The PDK used here is ASAP7 with modified .lib files: the timing, capacitance and power values were changed, while the .lef, .gds and wire RC files are unchanged. All results below are for the modified .lib, and differ from what the original PDK gives.

`src/rtl/ps2_key_decoder.sv`:
```
// PS/2 keyboard receiver: input conditioning, 11-bit frame capture, E0/F0 prefix decoding
// and a held-direction vector. Define PS2_PARITY_CHECK_EN to reject frames with bad odd parity.
module ps2_key_decoder #(
    parameter int FILTER_LEN     = 8,
    parameter int TIMEOUT_CYCLES = 50000
) (
    input  logic       Clock,
    input  logic       Reset,
    input  logic       iPS2CLK,
    input  logic       iPS2D,
    output logic       o_valid,
    output logic [7:0] o_scancode,
    output logic       o_extended,
    output logic       o_break,
    output logic [3:0] o_direccion,
    output logic       o_frame_err,
    output logic       o_parity_err
);
    localparam int TW = $clog2(TIMEOUT_CYCLES + 1);

    typedef enum logic [1:0] {ST_IDLE, ST_SHIFT, ST_CHECK} state_t;

    logic          clk_meta_q, clk_sync_q, dat_meta_q, dat_sync_q;
    logic          filt_q, filt_d;
    logic [7:0]    run_q, run_d;
    logic          edge_any, fall, timeout;
    logic [TW-1:0] to_cnt_q, to_cnt_d;
    state_t        state_q, state_d;
    logic [10:0]   shift_q, shift_d;
    logic [3:0]    bitcnt_q, bitcnt_d;
    logic          pend_ext_q, pend_ext_d, pend_brk_q, pend_brk_d;
    logic          valid_q, valid_d, ext_q, ext_d, brk_q, brk_d, ferr_q, ferr_d;
    logic [7:0]    code_q, code_d;
    logic [3:0]    dir_q, dir_d, dir_mask;
    logic [7:0]    rx_byte;

`ifdef PS2_PARITY_CHECK_EN
    logic          perr_q, perr_d;
`else
    logic          parity_unused;
    assign parity_unused = shift_q[9];
`endif

    assign rx_byte = shift_q[8:1];

    // Run-length filter: the level only follows the synchronised line after FILTER_LEN agreeing samples.
    always_comb begin
        filt_d   = filt_q;
        run_d    = '0;
        edge_any = 1'b0;
        if (clk_sync_q != filt_q) begin
            if (run_q == 8'(FILTER_LEN - 1)) begin
                filt_d   = clk_sync_q;
                edge_any = 1'b1;
            end else begin
                run_d = run_q + 8'd1;
            end
        end
        fall = edge_any && filt_q;
    end

    always_comb begin
        to_cnt_d = to_cnt_q;
        if (edge_any) begin
            to_cnt_d = '0;
        end else if (to_cnt_q != TW'(TIMEOUT_CYCLES)) begin
            to_cnt_d = to_cnt_q + TW'(1);
        end
        timeout = (to_cnt_q == TW'(TIMEOUT_CYCLES)) && (state_q == ST_SHIFT);
    end

    // Exact match on {extended, code}; E0 variants of the plain codes are not directions.
    always_comb begin
        dir_mask = 4'b0000;
        case ({pend_ext_q, rx_byte})
            9'h01C, 9'h16B: dir_mask = 4'b0001;
            9'h01B, 9'h172: dir_mask = 4'b0010;
            9'h023, 9'h174: dir_mask = 4'b0100;
            9'h01D, 9'h175: dir_mask = 4'b1000;
            default:        dir_mask = 4'b0000;
        endcase
    end

    always_comb begin
        state_d    = state_q;
        shift_d    = shift_q;
        bitcnt_d   = bitcnt_q;
        pend_ext_d = pend_ext_q;
        pend_brk_d = pend_brk_q;
        valid_d    = 1'b0;
        ferr_d     = 1'b0;
        code_d     = code_q;
        ext_d      = ext_q;
        brk_d      = brk_q;
        dir_d      = dir_q;
`ifdef PS2_PARITY_CHECK_EN
        perr_d     = 1'b0;
`endif
        case (state_q)
            ST_IDLE: begin
                if (fall && !dat_sync_q) begin
                    shift_d  = {dat_sync_q, shift_q[10:1]};
                    bitcnt_d = 4'd1;
                    state_d  = ST_SHIFT;
                end
            end
            ST_SHIFT: begin
                if (fall) begin
                    shift_d  = {dat_sync_q, shift_q[10:1]};
                    bitcnt_d = bitcnt_q + 4'd1;
                    if (bitcnt_q == 4'd10) begin
                        state_d = ST_CHECK;
                    end
                end else if (timeout) begin
                    state_d  = ST_IDLE;
                    bitcnt_d = 4'd0;
                    ferr_d   = 1'b1;
                end
            end
            ST_CHECK: begin
                state_d  = ST_IDLE;
                bitcnt_d = 4'd0;
                if (shift_q[0] || !shift_q[10]) begin
                    ferr_d = 1'b1;
`ifdef PS2_PARITY_CHECK_EN
                end else if (!(^shift_q[9:1])) begin
                    perr_d = 1'b1;
`endif
                end else if (rx_byte == 8'hE0) begin
                    pend_ext_d = 1'b1;
                end else if (rx_byte == 8'hF0) begin
                    pend_brk_d = 1'b1;
                end else begin
                    valid_d    = 1'b1;
                    code_d     = rx_byte;
                    ext_d      = pend_ext_q;
                    brk_d      = pend_brk_q;
                    pend_ext_d = 1'b0;
                    pend_brk_d = 1'b0;
                    dir_d      = pend_brk_q ? (dir_q & ~dir_mask) : (dir_q | dir_mask);
                end
            end
            default: state_d = ST_IDLE;
        endcase
    end

    always_ff @(posedge Clock) begin
        if (Reset) begin
            clk_meta_q <= 1'b1;
            clk_sync_q <= 1'b1;
            dat_meta_q <= 1'b1;
            dat_sync_q <= 1'b1;
            filt_q     <= 1'b1;
            run_q      <= '0;
            to_cnt_q   <= '0;
            state_q    <= ST_IDLE;
            shift_q    <= '0;
            bitcnt_q   <= '0;
            pend_ext_q <= 1'b0;
            pend_brk_q <= 1'b0;
            valid_q    <= 1'b0;
            ferr_q     <= 1'b0;
            code_q     <= '0;
            ext_q      <= 1'b0;
            brk_q      <= 1'b0;
            dir_q      <= '0;
        end else begin
            clk_meta_q <= iPS2CLK;
            clk_sync_q <= clk_meta_q;
            dat_meta_q <= iPS2D;
            dat_sync_q <= dat_meta_q;
            filt_q     <= filt_d;
            run_q      <= run_d;
            to_cnt_q   <= to_cnt_d;
            state_q    <= state_d;
            shift_q    <= shift_d;
            bitcnt_q   <= bitcnt_d;
            pend_ext_q <= pend_ext_d;
            pend_brk_q <= pend_brk_d;
            valid_q    <= valid_d;
            ferr_q     <= ferr_d;
            code_q     <= code_d;
            ext_q      <= ext_d;
            brk_q      <= brk_d;
            dir_q      <= dir_d;
        end
    end

`ifdef PS2_PARITY_CHECK_EN
    always_ff @(posedge Clock) begin
        if (Reset) begin
            perr_q <= 1'b0;
        end else begin
            perr_q <= perr_d;
        end
    end
    assign o_parity_err = perr_q;
`else
    assign o_parity_err = 1'b0;
`endif

    assign o_valid     = valid_q;
    assign o_scancode  = code_q;
    assign o_extended  = ext_q;
    assign o_break     = brk_q;
    assign o_direccion = dir_q;
    assign o_frame_err = ferr_q;

endmodule

```
`config.mk`:
```
export PLATFORM = asap7
export DESIGN_NAME = ps2_key_decoder
export DESIGN_NICKNAME = d
export VERILOG_FILES = /design/src/rtl/ps2_key_decoder.sv
export SDC_FILE = /design/constraint.sdc
export NUM_CORES = 1
export LEC_CHECK = 0
export BUFFER_PORTS_ARGS = -buffer_cell BUFx2_ASAP7_75t_R
export CORE_MARGIN = 2
export CORE_UTILIZATION = 60
export CORNER = TC
export DETAILED_ROUTE_END_ITERATION = 6
export GPL_ROUTABILITY_DRIVEN = 0
export GPL_TIMING_DRIVEN = 0
export MAX_ROUTING_LAYER = M5
export PLACE_DENSITY_LB_ADDON = 0.2
export RECOVER_POWER = 25
export SYNTH_ARGS = -nofsm -noshare
export SYNTH_HDL_FRONTEND = slang
export SYNTH_SLANG_ARGS = --single-unit
export TC_NLDM_LIB_FILES = /design/modified/asap7sc7p5t_AO_RVT_TT_nldm_211120.lib /design/modified/asap7sc7p5t_INVBUF_RVT_TT_nldm_220122.lib /design/modified/asap7sc7p5t_OA_RVT_TT_nldm_211120.lib /design/modified/asap7sc7p5t_SIMPLE_RVT_TT_nldm_211120.lib /design/modified/asap7sc7p5t_SEQ_RVT_TT_nldm_220123.lib
```
`constraint.sdc`:
```
# times in ps, capacitances in fF
create_clock -name Clock -period 270 [get_ports Clock]
set_clock_uncertainty 20 [all_clocks]
set_input_delay 27 -clock Clock [delete_from_list [all_inputs] [get_ports Clock]]
set_output_delay 27 -clock Clock [all_outputs]
set_load 5 [all_outputs]
```
`asap7_excerpts/config.mk`:
```
# From asap7/config.mk (excerpt)
# The design's config.mk overrides what is set with ?=.
export DONT_USE_CELLS          = *x1p*_ASAP7* *xp*_ASAP7*
export DONT_USE_CELLS          += SDF* ICG*
export IO_PLACER_H             ?= M4
export IO_PLACER_V             ?= M5
export PLACE_DENSITY ?= 0.60
export MIN_ROUTING_LAYER       ?= M2
export MIN_CLK_ROUTING_LAYER   ?= M4
export MAX_ROUTING_LAYER       ?= M7
```
`asap7_excerpts/tech.lef`:
```
# From asap7/lef/asap7_tech_1x_201209.lef (excerpt)
LAYER M2
  TYPE ROUTING ;
  DIRECTION HORIZONTAL ;
  WIDTH 0.018 ;
  PITCH 0.045 0.036 ;
END M2
LAYER M3
  TYPE ROUTING ;
  DIRECTION VERTICAL ;
  PITCH 0.036 ;
  WIDTH 0.018 ;
END M3
LAYER M4
  TYPE ROUTING ;
  DIRECTION HORIZONTAL ;
  PITCH 0.048 ;
  WIDTH 0.024 ;
END M4
LAYER M5
  TYPE ROUTING ;
  DIRECTION VERTICAL ;
  PITCH 0.048 ;
  WIDTH 0.024 ;
END M5
LAYER M6
  TYPE ROUTING ;
  DIRECTION HORIZONTAL ;
  PITCH 0.064 ;
  WIDTH 0.032 ;
END M6
LAYER M7
  TYPE ROUTING ;
  DIRECTION VERTICAL ;
  PITCH 0.064 ;
  WIDTH 0.032 ;
  TYPE ROUTING ;
  DIRECTION VERTICAL ;
END M7
# From asap7/lef/asap7sc7p5t_28_R_1x_220121a.lef (excerpt)
SITE asap7sc7p5t
  CLASS CORE ;
  SIZE 0.054 BY 0.270 ;
END asap7sc7p5t
```
`asap7_excerpts/setRC.tcl`:
```
# From asap7/setRC.tcl (excerpt)
# Resistance in kohm and capacitance in fF, per um of wire. Final timing uses extracted values instead.
set_layer_rc -layer M2 -resistance 4.62311E-02 -capacitance 1.84542E-01
set_layer_rc -layer M3 -resistance 3.63251E-02 -capacitance 1.53955E-01
set_layer_rc -layer M4 -resistance 2.03083E-02 -capacitance 1.89434E-01
set_layer_rc -layer M5 -resistance 1.93005E-02 -capacitance 1.71593E-01
set_layer_rc -layer M6 -resistance 1.18619E-02 -capacitance 1.76146E-01
set_layer_rc -layer M7 -resistance 1.25311E-02 -capacitance 1.47030E-01
set_wire_rc -signal -resistance 3.23151E-02 -capacitance 1.73323E-01
set_wire_rc -clock -resistance 5.13971E-02 -capacitance 1.44549E-01
```
`asap7_excerpts/modified/cells.lib`:
```
/* modified .lib: these are not the original PDK's values */
/* Excerpt of the modified library that the flow read. Cells: for some kinds of gate, the type with
   the most instances after synthesis (run 1). It also covers part of the worst setup path after
   layout (run 1). Delay tables are given for some arcs of that path, cut to the rows and columns
   near its slews and loads. Of an arc's conditions, only those that set its delay on the path are
   kept. The other tables are samples, cut to their first index points. All files have the units and
   conditions of the first. Everything else is left out. */
/* /design/modified/asap7sc7p5t_AO_RVT_TT_nldm_211120.lib (modified) */
library (asap7sc7p5t_AO_RVT_TT_nldm_211120) {
  delay_model : table_lookup;
  capacitive_load_unit (1,ff);
  leakage_power_unit : "1pW";
  time_unit : "1ps";
  voltage_unit : "1V";
  nom_voltage : 0.7;
  lu_table_template (delay_template_7x7_x1) {
    variable_1 : input_net_transition;
    variable_2 : total_output_net_capacitance;
  }
  cell (AO21x1_ASAP7_75t_R) {
    area : 0.08748;
    leakage_power () {
      value : 149.24;
    }
    pin (Y) {
      direction : output;
      function : "(A1 * A2) + (B)";
      timing () {
        related_pin : "A1";
        timing_sense : positive_unate;
        timing_type : combinational;
        cell_rise (delay_template_7x7_x1) {
          index_1 ("5, 10");
          index_2 ("0.72, 1.44");
          values ( \
            "8.91911, 10.6697", \
            "9.51175, 11.2615" \
          );
        }
      }
    }
    pin (A1) {
      direction : input;
      capacitance : 0.622748;
    }
    pin (A2) {
      direction : input;
      capacitance : 0.638422;
    }
    pin (B) {
      direction : input;
      capacitance : 0.639225;
    }
  }
}
/* /design/modified/asap7sc7p5t_INVBUF_RVT_TT_nldm_220122.lib (modified) */
library (asap7sc7p5t_INVBUF_RVT_TT_nldm_211120) {
  lu_table_template (delay_template_7x7_x1) {
    variable_1 : input_net_transition;
    variable_2 : total_output_net_capacitance;
  }
  cell (BUFx2_ASAP7_75t_R) {
    area : 0.0729;
    leakage_power () {
      value : 204.639;
    }
    pin (Y) {
      direction : output;
      function : "A";
    }
    pin (A) {
      direction : input;
      capacitance : 0.534279;
    }
  }
  cell (BUFx3_ASAP7_75t_R) {
    area : 0.08748;
    pin (Y) {
      direction : output;
      function : "A";
      timing () {
        related_pin : "A";
        timing_sense : positive_unate;
        timing_type : combinational;
        cell_rise (delay_template_7x7_x1) {
          index_1 ("5, 10, 20");
          index_2 ("5.76, 11.52, 23.04");
          values ( \
            "12.0804, 16.4121, 24.867", \
            "13.047, 17.3836, 25.8325", \
            "14.8285, 19.1187, 27.5706" \
          );
        }
      }
    }
    pin (A) {
      direction : input;
      capacitance : 0.62959;
    }
  }
  cell (INVx1_ASAP7_75t_R) {
    area : 0.04374;
    leakage_power () {
      value : 53.7167;
    }
    pin (Y) {
      direction : output;
      function : "!A";
      timing () {
        related_pin : "A";
        timing_sense : negative_unate;
        timing_type : combinational;
        cell_rise (delay_template_7x7_x1) {
          index_1 ("5, 10");
          index_2 ("0.72, 1.44, 2.88");
          values ( \
            "4.76593, 6.79046, 10.7471", \
            "6.00256, 8.01497, 11.9459" \
          );
        }
      }
    }
    pin (A) {
      direction : input;
      capacitance : 0.626127;
    }
  }
}
/* /design/modified/asap7sc7p5t_OA_RVT_TT_nldm_211120.lib (modified) */
library (asap7sc7p5t_OA_RVT_TT_nldm_211120) {
  lu_table_template (delay_template_7x7_x1) {
    variable_1 : input_net_transition;
    variable_2 : total_output_net_capacitance;
  }
  power_lut_template (power_template_7x7_x1) {
    variable_1 : input_transition_time;
    variable_2 : total_output_net_capacitance;
  }
  cell (OA211x2_ASAP7_75t_R) {
    area : 0.11664;
    leakage_power () {
      value : 258.267;
    }
    pin (Y) {
      direction : output;
      function : "(A1 * B * C) + (A2 * B * C)";
      internal_power () {
        related_pin : "C";
        when : "(!A1 * A2 * B)";
        rise_power (power_template_7x7_x1) {
          index_1 ("5, 10");
          index_2 ("1.44, 2.88, 5.76");
          values ( \
            "0.109471, 0.113066, 0.117661", \
            "0.108324, 0.112001, 0.116911" \
          );
        }
      }
    }
    pin (A1) {
      direction : input;
      capacitance : 0.492973;
    }
    pin (A2) {
      direction : input;
      capacitance : 0.522077;
    }
    pin (B) {
      direction : input;
      capacitance : 0.39775;
    }
    pin (C) {
      direction : input;
      capacitance : 0.408499;
    }
  }
  cell (OAI21x1_ASAP7_75t_R) {
    area : 0.11664;
    pin (Y) {
      direction : output;
      function : "(!A1 * !A2) + (!B)";
      timing () {
        related_pin : "B";
        timing_sense : negative_unate;
        timing_type : combinational;
        when : "(!A1 * A2)";
        cell_fall (delay_template_7x7_x1) {
          index_1 ("10, 20, 40");
          index_2 ("2.88, 5.76, 11.52");
          values ( \
            "10.7882, 16.3641, 27.3102", \
            "12.9799, 18.469, 29.5367", \
            "16.7919, 23.0376, 34.0212" \
          );
        }
      }
    }
    pin (A1) {
      direction : input;
      capacitance : 1.12352;
    }
    pin (A2) {
      direction : input;
      capacitance : 0.962022;
    }
    pin (B) {
      direction : input;
      capacitance : 1.2632;
    }
  }
}
/* /design/modified/asap7sc7p5t_SIMPLE_RVT_TT_nldm_211120.lib (modified) */
library (asap7sc7p5t_SIMPLE_RVT_TT_nldm_211120) {
  lu_table_template (delay_template_7x7_x1) {
    variable_1 : input_net_transition;
    variable_2 : total_output_net_capacitance;
  }
  power_lut_template (power_template_7x7_x1) {
    variable_1 : input_transition_time;
    variable_2 : total_output_net_capacitance;
  }
  cell (AND3x1_ASAP7_75t_R) {
    area : 0.08748;
    leakage_power () {
      value : 88.6688;
    }
    pin (Y) {
      direction : output;
      function : "(A * B * C)";
    }
    pin (A) {
      direction : input;
      capacitance : 0.607448;
    }
    pin (B) {
      direction : input;
      capacitance : 0.569605;
    }
    pin (C) {
      direction : input;
      capacitance : 0.568859;
    }
  }
  cell (AND5x2_ASAP7_75t_R) {
    area : 0.2916;
    pin (Y) {
      direction : output;
      function : "(A * B * C * D * E)";
      timing () {
        related_pin : "D";
        timing_sense : positive_unate;
        timing_type : combinational;
        cell_rise (delay_template_7x7_x1) {
          index_1 ("20, 40");
          index_2 ("5.76, 11.52");
          values ( \
            "50.7011, 63.295", \
            "54.1156, 66.7164" \
          );
        }
      }
    }
    pin (A) {
      direction : input;
      capacitance : 1.02734;
    }
    pin (B) {
      direction : input;
      capacitance : 0.97744;
    }
    pin (C) {
      direction : input;
      capacitance : 1.00715;
    }
    pin (D) {
      direction : input;
      capacitance : 0.976047;
    }
    pin (E) {
      direction : input;
      capacitance : 0.962982;
    }
  }
  cell (NAND2x1_ASAP7_75t_R) {
    area : 0.08748;
    leakage_power () {
      value : 139.59;
    }
    pin (Y) {
      direction : output;
      function : "(!A) + (!B)";
      timing () {
        related_pin : "B";
        timing_sense : negative_unate;
        timing_type : combinational;
        cell_rise (delay_template_7x7_x1) {
          index_1 ("5, 10, 20");
          index_2 ("0.72, 1.44");
          values ( \
            "5.47235, 7.46369", \
            "6.6053, 8.55959", \
            "8.65046, 10.9069" \
          );
        }
      }
      internal_power () {
        related_pin : "B";
        rise_power (power_template_7x7_x1) {
          index_1 ("5, 10, 20");
          index_2 ("0.72, 1.44");
          values ( \
            "0.112459, 0.116933", \
            "0.108035, 0.11154", \
            "0.103658, 0.106325" \
          );
        }
      }
    }
    pin (A) {
      direction : input;
      capacitance : 1.00008;
    }
    pin (B) {
      direction : input;
      capacitance : 1.00023;
    }
  }
  cell (NOR2x1_ASAP7_75t_R) {
    area : 0.08748;
    leakage_power () {
      value : 93.5516;
    }
    pin (Y) {
      direction : output;
      function : "(!A * !B)";
      timing () {
        related_pin : "A";
        timing_sense : negative_unate;
        timing_type : combinational;
        cell_rise (delay_template_7x7_x1) {
          index_1 ("5, 10, 20");
          index_2 ("0.72, 1.44, 2.88");
          values ( \
            "6.07748, 7.91469, 11.534", \
            "7.06208, 8.91379, 12.5519", \
            "8.62534, 10.6858, 14.3435" \
          );
        }
      }
    }
    pin (A) {
      direction : input;
      capacitance : 1.33181;
    }
    pin (B) {
      direction : input;
      capacitance : 1.35285;
    }
  }
  cell (OR4x1_ASAP7_75t_R) {
    area : 0.10206;
    leakage_power () {
      value : 84.3856;
    }
    pin (Y) {
      direction : output;
      function : "(A) + (B) + (C) + (D)";
      timing () {
        related_pin : "A";
        timing_sense : positive_unate;
        timing_type : combinational;
        cell_rise (delay_template_7x7_x1) {
          index_1 ("5, 10");
          index_2 ("0.72, 1.44, 2.88");
          values ( \
            "7.01818, 8.61234, 11.6403", \
            "7.89953, 9.48615, 12.5169" \
          );
        }
      }
    }
    pin (A) {
      direction : input;
      capacitance : 0.804836;
    }
    pin (B) {
      direction : input;
      capacitance : 0.745004;
    }
    pin (C) {
      direction : input;
      capacitance : 0.739499;
    }
    pin (D) {
      direction : input;
      capacitance : 0.765763;
    }
  }
  cell (TIELOx1_ASAP7_75t_R) {
    area : 0.04374;
    leakage_power () {
      value : 2.78139;
    }
    pin (L) {
      direction : output;
      function : "0";
    }
  }
  cell (XOR2x2_ASAP7_75t_R) {
    area : 0.16038;
    leakage_power () {
      value : 241.688;
    }
    pin (Y) {
      direction : output;
      function : "(A * !B) + (!A * B)";
      timing () {
        related_pin : "A";
        timing_sense : positive_unate;
        timing_type : combinational;
        when : "!B";
        cell_rise (delay_template_7x7_x1) {
          index_1 ("5, 10, 20");
          index_2 ("1.44, 2.88, 5.76");
          values ( \
            "19.4857, 22.7904, 28.4541", \
            "20.5062, 23.8086, 29.4722", \
            "22.3982, 25.6853, 31.3291" \
          );
        }
      }
    }
    pin (A) {
      direction : input;
      capacitance : 0.893212;
    }
    pin (B) {
      direction : input;
      capacitance : 0.94287;
    }
  }
}
/* /design/modified/asap7sc7p5t_SEQ_RVT_TT_nldm_220123.lib (modified) */
library (asap7sc7p5t_SEQ_RVT_TT_nldm_220123) {
  lu_table_template (delay_template_7x7) {
    variable_1 : input_net_transition;
    variable_2 : total_output_net_capacitance;
  }
  power_lut_template (passive_power_template_7x1) {
    variable_1 : input_transition_time;
  }
  cell (DFFHQNx1_ASAP7_75t_R) {
    area : 0.2916;
    leakage_power () {
      value : 351.498;
    }
    pin (QN) {
      direction : output;
      function : "IQN";
      timing () {
        related_pin : "CLK";
        timing_sense : non_unate;
        timing_type : rising_edge;
        cell_rise (delay_template_7x7) {
          index_1 ("10, 20, 40");
          index_2 ("1.44, 2.88, 5.76");
          values ( \
            "44.3965, 50.9851, 62.0289", \
            "47.102, 53.6899, 64.7346", \
            "51.5865, 58.1791, 69.2203" \
          );
        }
      }
    }
    pin (CLK) {
      direction : input;
      capacitance : 0.536452;
      internal_power () {
        when : "(!D * !QN)";
        fall_power (passive_power_template_7x1) {
          index_1 ("5, 10");
          values ( \
            "0.395948, 0.393579" \
          );
        }
      }
    }
    pin (D) {
      direction : input;
      capacitance : 0.631469;
    }
    ff (IQN,IQNN) {
      clocked_on : "CLK";
      next_state : "!D";
    }
  }
}
```
# results with the modified .lib
# Use of the excerpt's cells after synthesis (run 1)
synth_cells_by_type:
  columns: ["lib_cell", "n", "area_um2"]
  rows:
  - ["DFFHQNx1", 64, 18.662]
  - ["NAND2x1", 48, 4.199]
  - ["INVx1", 45, 1.968]
  - ["OA211x2", 25, 2.916]
  - ["AND3x1", 24, 2.100]
  - ["BUFx2", 22, 1.604]
  - ["OR4x1", 15, 1.531]
  - ["AO21x1", 9, 0.787]
  - ["OAI21x1", 6, 0.700]
  - ["XOR2x2", 4, 0.642]
  - ["NOR2x1", 3, 0.262]
  - ["BUFx3", 2, 0.175]
  - ["AND5x2", 1, 0.292]
  - ["TIELOx1", 1, 0.044]
  - ["types not in the excerpt (16)", 72, 7.902]
  - ["total", 341, 43.784]

# Worst setup path after layout (run 1), arc by arc
# Loads are pin plus wire capacitance. Wire resistance can move a delay away from a plain table lookup.
layout_path_start:
  path_type: "register to register"
  launch_clk_at_ps: 32.8
layout_path_arcs:
  columns: ["lib_cell", "pins", "edges", "input_wire_delay_ps", "input_transition_ps", "fanout", "load_cap_fF", "cell_delay_ps", "out_arrival_ps"]
  rows:
  - ["DFFHQNx1", "CLK -> QN", "rise -> rise", 0.0, 19.6, 4, 3.84, 57.1, 89.9]
  - ["AND5x2", "D -> Y", "rise -> rise", 0.2, 38.4, 4, 2.81, 47.3, 137.4]
  - ["AND4x1", "D -> Y", "rise -> rise", 0.3, 21.5, 1, 0.65, 30.6, 168.3]
  - ["BUFx3", "A -> Y", "rise -> rise", 0.0, 13.5, 10, 8.30, 14.9, 183.2]
  - ["OAI21x1", "B -> Y", "rise -> fall", 1.6, 17.4, 9, 8.91, 22.9, 207.7]
  - ["BUFx3", "A -> Y", "fall -> fall", 2.4, 43.3, 10, 8.54, 20.5, 230.6]
  - ["NAND2x1", "B -> Y", "fall -> rise", 1.6, 15.2, 1, 0.50, 7.0, 239.3]
  - ["OA211x2", "B -> Y", "rise -> rise", 0.0, 9.9, 1, 0.67, 17.4, 256.6]
layout_path_end:
  arrival_time_ps: 256.7
  required_ps: 273.3
  path_slack_ps: 16.6

# results with the modified .lib
==> run_results.csv, run 1 <==
group,metric,value,unit
cts,h-tree-depth,3,
timing,grt_setup_unrepaired,"false",
cts,clk_latency,33,ps
routing,vias_per_cell,6.753,
routing,drc,0,
die,boundaryPins,21,
timing,finalSetupViolCount,0,
critical_path,cp-startpoint,"run_q[4]",
timing,tightest_slew,64.68,ps
cts,clkTransAtPathRegs,20,ps
cts,cts-root-buf,"BUFx2",
routing,ant_nets,0,
yosys,syn_area,43.78,um2
critical_path,worstSetupPathType,"register to register",
place,dpl.hpwl,533.1,um
routing,wl_per_cell,1.622,um
routing,dr.pass1.iters,4,
critical_path,start_kind,"register",
routing,wl_m2,310,um
timing,fmax,3947,MHz
flow_run,drv_cap,0,
place,place_area,46.98,um2
yosys,ys_ff_latch,64,
yosys,synth_comb_area_leader,"simple AND/OR/NAND/NOR gates",
layout,syn_to_final_growth,11.99,%
yosys,syn_avg_cell_area,0.1284,um2
yosys,async_flop_share,0,%
global_routing,grt_overflow_total,0,
die,initial_core_util,61.70,%
yosys,synth.distinct_cells,30,
yosys,ys_seq_area_share,42.62,%
yosys,synth_nets,345,
die,die_w,12.54,um
critical_path,arrival,257,ps
yosys,yosysWarnings,1,
power,power.leakage,0.06327,uW
critical_path,crit_required,273,ps
timing,hold_ws,3.404,ps
die,die_area,157.3,um2
yosys,synth_xor_area_share,1.832,%
routing,drt_iter0_drc,122,
worst_hold_path,min-delay-start,"Reset",
global_routing,grt_pass1_vias,2736,
global_routing,grt_max_degree,11,
cts,cts_tree,"done",
global_routing,grt_first_pass_wirelength,1226,um
layout,antenna_cells,0,
cts,clockBufferDepth,2,
yosys,synth-main-ff-cell,"DFFHQNx1",
layout,drive_above_1_share,32.38,%
timing,hold_viol,0,
place,dpl_worst_slack,22.74,ps
cts,cts_buffers,9,
power,peakVddDrop,2.055,mV
timing,setup_tns,0,ps
critical_path,reg2reg_from,"run_q[4]",
timing,setup_slack,16.64,ps
cts,cts_setup_buffers,0,
yosys,yosys.area_share.simple,30.30,%
critical_path,path_max_fanout,10,
layout,finalInstanceArea,49.03,um2
power,power_density,7866,mW/mm2
layout,nNetsFinal,383,
routing,route.m3.wl,343,um
yosys,synth-compound-area-share,16.58,%
routing,drt-total-wl,722,um
die,core-area,70.96,um2
die,rows,31,
die,die_h,12.54,um
timing,slew_violations,0,
timing,fin_crit,253.4,ps
cts,clock_sinks,64,
yosys,synthCells,341,
yosys,synthAdderAreaFrac,0,%
worst_hold_path,hold_path_class,"input pin to register",
power,total_power,385.7,uW
outcome,status,"complete, no violations",
timing,max_slew_margin,79.79,%
global_routing,grt_util_all_layers,7.441,%
timing,fin_crit_sh,93.84,%
critical_path,cp-end-kind,"register",
routing,wl_m4,52,um
place,portBuffers,19,
routing,via_count,3005,
==> cell usage in the layout (no fill, tap or decap), drive strengths merged, types with 6 or more instances in the layout <==
cell    count
OA211      25
DFFHQN     64
AND3       24
BUF        64
AND4        6
AND2       13
NAND2      48
OR2        11
AOI211      6
OR4        15
AO21        9
INV        47
OAI21       6
OR5         6
OR3        11
==> cells by family (layout without fill, tap and decap cells) <==
| family | after synthesis | after routing |
|---|---|---|
| AOI/OAI and AO/OA | 60 | 60 |
| xor gates and xnor gates | 5 | 5 |
| buffers and inverters | 69 | 111 |
| DFF | 64 | 64 |
| other | 1 | 1 |
| and+or+nand+nor | 142 | 142 |
==> worst paths after layout <==
| path | to | slack (ps) | cells past startpoint |
|---|---|---|---|
| hold reg to reg | dat_sync_q | 16 | 1 |
| setup reg to reg | shift_q[9] | 17 | 7 |
| hold / removal | to_cnt_q[3] | 3 | 4 |
| setup / recovery | shift_q[9] | 17 | 7 |
==> layout make-up <==
class | count | area, um2
plain buffers | 24 | 1.779
clock buffers | 13 | 1.327
clock inverters | 2 | 0.1458
fillers | 390 | 21.93
inverters | 45 | 1.968
multi-input cells | 207 | 21.33
flip-flops and latches | 64 | 18.66
well taps | 62 | 1.808
tie cells | 1 | 0.04374
repair buffers | 27 | 1.968
==> critical path, stage by stage, from the launching register on <==
cell      delay, ps
DFFHQNx1         57
AND5x2           47
AND4x1           31
BUFx3            15
OAI21x1          23
BUFx3            21
NAND2x1           7
OA211x2          17
==> through the flow <==
stage                     utilization, %  cells
after global routing               69.10    445
after floorplan                        -    341
after CTS                          69.10    445
after global placement             66.20    422
final                              69.10    445
after detailed placement           66.20    422
==> metal layers <==
metal  GRT usage [%]  part of all wire [%]  vias up
M1                 -                     -     1242
M2             13.39                    43     1608
M3             10.97                    48      130
M4             1.898                   7.2       25
M5             1.516                   2.1        0
M6                 -                     0        0
M7                 -                     0        -
==> cells in the mapped netlist (6+ instances only) <==
| library cell | n | area share, % |
|---|---|---|
| DFFHQNx1 | 64 | 43 |
| NAND2x1 | 48 | 9.6 |
| INVx1 | 45 | 4.5 |
| OA211x2 | 25 | 6.7 |
| AND3x1 | 24 | 4.8 |
| BUFx2 | 22 | 3.7 |
| OR4x1 | 15 | 3.5 |
| AND2x2 | 13 | 2.6 |
| OR2x2 | 11 | 2.2 |
| OR3x1 | 11 | 2.2 |
| AO21x1 | 9 | 1.8 |
| AND4x1 | 6 | 1.4 |
| AOI211x1 | 6 | 2.4 |
| OAI21x1 | 6 | 1.6 |
| OR5x1 | 6 | 1.6 |
==> flip-flops by register name, summed over array words and instances (netlist names) <==
name and cells:
to_cnt_q 16, shift_q 11, o_scancode 8, run_q 8, bitcnt_q 4, o_direccion 4
state_q 2, clk_meta_q 1, clk_sync_q 1, dat_meta_q 1, dat_sync_q 1, filt_q 1
o_break 1, o_extended 1, o_frame_err 1, o_valid 1, pend_brk_q 1, pend_ext_q 1
==> power breakdown <==
part           switching (uW)  internal, uW
clock network             109          65.2
registers                2.23           195
logic                    9.23          5.59
total                     120           266
==> timing repair <==
item / 4_1_cts / 5_1_grt
hold buffers: 8 / 0
gates resized for setup: 0 / 0
hold endpoints to repair: 14 / 0
Power figures use the tool's default switching activity.
==> run 2, diff against run 1 <==
--- a/config.mk
+++ b/config.mk
@@ -9,12 +9,13 @@
 export CORE_MARGIN = 2
 export CORE_UTILIZATION = 60
 export CORNER = TC
+export CTS_CLUSTER_DIAMETER = 8
 export DETAILED_ROUTE_END_ITERATION = 6
 export GPL_ROUTABILITY_DRIVEN = 0
 export GPL_TIMING_DRIVEN = 0
 export MAX_ROUTING_LAYER = M5
 export PLACE_DENSITY_LB_ADDON = 0.2
-export RECOVER_POWER = 25
+export RECOVER_POWER = 50
 export SYNTH_ARGS = -nofsm -noshare
 export SYNTH_HDL_FRONTEND = slang
 export SYNTH_SLANG_ARGS = --single-unit
# results with the modified .lib
==> run 2 against run 1 <==
Effect of this change: non-clock buffer count stayed put; fmax down 1.1%; design area is 0.36% lower; die area is the same; flip-flop and latch count stayed put; via count is 0.73% lower; core utilization fell by 0.25 points; global-route usage unchanged; largest power group unchanged; first-iteration DRC count increased by 5.7%; final cell count unchanged; register-to-register slack got worse by 3 ps; worst setup slack got worse by 2.8 ps.
==> run_results.csv, run 2 (synthesized netlist as in run 1, its figures left out) <==
group,metric,value,unit
timing,tightest_slew,64.58,ps
power,power.leakage,0.06315,uW
layout,final_common_cell,"DFFHQNx1",
routing,vias_per_cell,6.703,
routing,ant_nets,0,
routing,dr.pass1.iters,4,
global_routing,grt_overflow_total,0,
critical_path,start_kind,"register",
cts,cts_tree,"done",
cts,cts_buffers,9,
worst_hold_path,hold_path_class,"input pin to register",
critical_path,worstSetupPathType,"register to register",
timing,finalSetupViolCount,0,
power,peakVddDrop,2.055,mV
layout,top_register,"to_cnt_q",
critical_path,crit_required,273,ps
place,dp.cells,422,
die,boundaryPins,21,
timing,fin_crit_sh,94.86,%
layout,drive_above_1_share,32.11,%
layout,syn_to_final_growth,11.59,%
timing,hold_viol,0,
critical_path,cp-end-kind,"register",
layout,nNetsFinal,383,
critical_path,path_max_fanout,10,
timing,fin_crit,256.1,ps
timing,fmax,3904,MHz
routing,wl_m2,308,um
global_routing,grt_pass1_vias,2736,
cts,clk_latency,33,ps
place,portBuffers,19,
global_routing,grt_first_pass_wirelength,1226,um
timing,grt_setup_unrepaired,"false",
power,power_density,7907,mW/mm2
cts,cts_resized,0,
routing,drt-total-wl,722,um
cts,cts-root-buf,"BUFx2",
cts,h-tree-depth,3,
cts,clkTransAtPathRegs,20,ps
routing,wl_per_cell,1.622,um
die,core-area,70.96,um2
die,initial_core_util,61.70,%
routing,wl_m4,54,um
layout,largest_reg_flops,16,
timing,max_slew_margin,79.82,%
die,rows,31,
timing,setup_tns,0,ps
layout,top_regs,"to_cnt_q (16), shift_q (11)",
timing,slew_violations,0,
critical_path,arrival,259,ps
global_routing,grt_max_degree,11,
outcome,status,"complete, no violations",
place,dpl.hpwl,533.1,um
routing,route.m3.wl,345,um
routing,drt_iter0_drc,129,
routing,drc,0,
cts,clock_sinks,64,
routing,via_count,2983,
cts,clockBufferDepth,2,
cts,cts_setup_buffers,0,
layout,layout_common_cells,"64 x DFFHQNx1, 58 x BUFx2, 48 x NAND2x1",
cts,cts-hold-fix-buffers,8,
layout,instances_no_fill,445,
die,die_area,157.3,um2
die,die_w,12.54,um
global_routing,grt_util_all_layers,7.441,%
die,die_h,12.54,um
layout,antenna_cells,0,
flow_run,drv_cap,0,
==> run 2: where the power goes <==
| group | internal [uW] | switching, uW |
|---|---|---|
| clock | 65.2 | 109 |
| combinational | 5.59 | 9.20 |
| sequential | 195 | 2.23 |
| total | 265 | 121 |
==> run 2: final cells by class <==
class,instances,area (um2)
tap,62,1.808
clock buffer,13,1.327
multi-input combinational,207,21.16
buffer,24,1.779
tie,1,0.04374
fill,392,22.10
clock inverter,2,0.1458
inverter,45,1.968
sequential,64,18.66
timing repair buffer,27,1.968
==> run 2: per-stage QoR <==
step | setup WS [ps] | instance area, um2 | hold WS [ps] | total power [uW] | utilization [%]
global placement | 24.51 | 46.98 | 16.71 | 217.1 | 66.20
detailed placement | 22.74 | 46.98 | 16.79 | 217.4 | 66.20
CTS | 20.26 | 49.03 | 2.808 | 386.7 | 69.10
finish | 13.88 | 48.86 | 3.509 | 386.3 | 68.85
global route | 9.393 | 48.86 | 1.987 | 397.0 | 68.85
floorplan | 35.38 | 43.78 | 8.929 | 214.5 | -
==> run 2: worst paths after layout <==
| kind | from | end | slack (ps) | cells after the start |
|---|---|---|---|---|
| worst max-delay path | run_q[4] | shift_q[9] | 14 | 7 |
| worst min register to register | dat_meta_q | dat_sync_q | 16 | 1 |
| worst max register to register | run_q[4] | shift_q[9] | 14 | 7 |
| worst min-delay path | Reset | to_cnt_q[3] | 4 | 4 |
==> run 2: per-layer routing <==
layer  global-route usage (%)  part of all wire, %  vias up
M2                      13.39                   43     1586
M6                          -                    0        0
M1                          -                    -     1242
M5                      1.516                  1.9        0
M4                      1.898                  7.5       22
M3                      10.97                   48      133
M7                          -                    0        -
==> run 2: worst max-delay path: stages, from the launching register on <==
cell	delay (ps)
DFFHQNx1	55
AND5x1	51
AND4x1	32
BUFx3	15
OAI21x1	23
BUFx3	20
NAND2x1	7
OA211x2	17
==> run 3, diff against run 2 <==
--- a/config.mk
+++ b/config.mk
@@ -6,6 +6,7 @@
 export NUM_CORES = 1
 export LEC_CHECK = 0
 export BUFFER_PORTS_ARGS = -buffer_cell BUFx2_ASAP7_75t_R
+export CORE_ASPECT_RATIO = 1.5
 export CORE_MARGIN = 2
 export CORE_UTILIZATION = 60
 export CORNER = TC
# results with the modified .lib
==> run 3 against run 2 <==
Effect of this change: design area is 0.48% higher; clock-buffer cell count did not move; flip-flop and latch count unchanged; sequential power about the same; clock power decreased by 10%; die area grew 0.89%; worst hold slack better by 1.2 ps; sequential share of layout area down 0.18 points; largest cell class unchanged; critical endpoint is now shift_q[7]; register-to-register slack improved by 2 ps.
==> run_results.csv, run 3 (synthesized netlist as in run 1, its figures left out) <==
group,metric,value,unit
critical_path,arrival,259,ps
power,total_power,368.6,uW
critical_path,cp-end-kind,"register",
die,initial_core_util,61.74,%
routing,via_count,3003,
place,portBuffers,19,
power,comb_power_share,4.0,%
layout,largest_reg_flops,16,
routing,route.m3.wl,431,um
power,power_density,7508,mW/mm2
routing,drt_iter0_drc,68,
layout,regArea,18.66,um2
die,rows,38,
cts,clkTransAtPathRegs,19,ps
global_routing,grt_overflow_total,0,
cts,h-tree-depth,3,
die,die_area,158.7,um2
layout,nFillCells,406,
worst_hold_path,whs_endpoint,"to_cnt_q[2]",
critical_path,rr_worst_depth,7,
timing,slew_violations,0,
timing,setup_tns,0,ps
routing,ant_nets,0,
cts,cts_setup_buffers,0,
cts,cts_buffers,9,
timing,max_slew_margin,80.47,%
global_routing,grt_pass1_vias,2937,
critical_path,path_max_fanout,10,
timing,fmax,3930,MHz
timing,hold_ws,4.684,ps
worst_hold_path,min-delay-start,"Reset",
routing,wl_per_cell,1.637,um
routing,vias_per_cell,6.528,
cts,clockBufferDepth,2,
power,peakVddDrop,2.192,mV
die,die_h,14.46,um
layout,nNetsFinal,383,
layout,drive_above_1_share,32.29,%
timing,grt_setup_unrepaired,"false",
timing,fin_crit_sh,94.24,%
power,clockPowerShare,42.5,%
layout,layout_common_cells,"64 x DFFHQNx1, 59 x BUFx2, 48 x NAND2x1",
power,intPower,249.4,uW
flow_run,drv_cap,0,
timing,finalSetupViolCount,0,
die,die_w,10.97,um
critical_path,start_kind,"register",
global_routing,grt_util_all_layers,7.873,%
power,swShare,32.32,%
layout,top_register,"to_cnt_q",
critical_path,crit_required,274,ps
routing,drt-total-wl,753,um
cts,clock_sinks,64,
cts,cts-root-buf,"BUFx2",
global_routing,grt_first_pass_wirelength,1275,um
global_routing,grt_max_degree,11,
place,dpl.hpwl,573.9,um
routing,wl_m4,33,um
timing,hold_viol,0,
critical_path,worstSetupPathType,"register to register",
power,power.leakage,0.06257,uW
cts,clk_latency,34,ps
outcome,status,"complete, no violations",
critical_path,rr_endpoint,"shift_q[7]",
worst_hold_path,hold_path_class,"input pin to register",
power,p_switching,119.1,uW
critical_path,reg2reg_from,"run_q[4]",
layout,final_common_cell,"DFFHQNx1",
die,boundaryPins,21,
die,core-area,70.92,um2
layout,multiInputGateArea,21.16,um2
timing,tightest_slew,62.51,ps
worst_hold_path,holdPathStages,4,
routing,drc,0,
layout,syn_to_final_growth,12.12,%
timing,fin_crit,254.5,ps
routing,dr.pass1.iters,6,
layout,top_regs,"to_cnt_q (16), shift_q (11)",
critical_path,reg2reg_slack,16,ps
layout,antenna_cells,0,
power,seqPwrFrac,53.5,%
cts,cts_tree,"done",
routing,wl_m2,259,um
run 3: how the worst max path moves through the flow:
stage | slack, ps | endpoint | start | cells after the start
2_1_floorplan | 35 | shift_q[9] | run_q[4] | 7
3_3_place_gp | 23 | shift_q[9] | run_q[4] | 7
3_5_place_dp | 22 | shift_q[7] | run_q[4] | 7
4_1_cts | 20 | shift_q[7] | run_q[4] | 7
5_1_grt | 10 | shift_q[7] | run_q[4] | 7
6_report | 16 | shift_q[7] | run_q[4] | 7
run 3: timing repair:
| action | 4_1_cts | 5_1_grt |
|---|---|---|
| hold buffers | 8 | 0 |
| endpoints found under the hold margin | 14 | 0 |
| gates resized for setup | 0 | 0 |
run 3: per-stage QoR:
stage | utilization, % | setup slack [ps] | cell area (um2) | std cells
CTS | 69.47 | 20.17 | 49.27 | 460
global route | 69.22 | 9.645 | 49.09 | 460
floorplan | - | 35.38 | 43.78 | 341
detailed placement | 66.82 | 21.71 | 47.39 | 436
finish | 69.22 | 15.55 | 49.09 | 460
global placement | 66.82 | 23.15 | 47.39 | 436
run 3: worst max-delay path, cell delays in order (launching register included):
cell      delay [ps]
DFFHQNx1          55
AND5x1            51
AND4x1            33
BUFx3             15
OAI21x1           23
BUFx3             20
NAND2x1            7
OA211x2           17
run 3: cell type report:
class | instances | area share, %
multi-input combinational | 207 | 43.09
sequential | 64 | 38.02
tap | 76 | 4.514
timing repair buffer | 27 | 4.010
inverter | 45 | 4.010
buffer | 24 | 3.623
clock buffer | 13 | 2.198
clock inverter | 3 | 0.4455
tie | 1 | 0.08910
run 3: layer usage:
layer / share of wire, % / GRT usage, % / vias to the layer above
M1: - / - / 1243
M2: 34 / 10.46 / 1617
M3: 57 / 14.27 / 111
M4: 4.4 / 1.324 / 32
M5: 3.6 / 2.946 / 0
M6: 0 / - / 0
M7: 0 / - / -
run 3: power by group through the flow:
stage	registers (uW)	clock network, uW	logic [uW]
floorplan	204	0	10.6
global placement	204	0	13.0
detailed placement	204	0	13.1
CTS	197	158	14.9
global route	197	168	15.7
finish	197	157	14.8
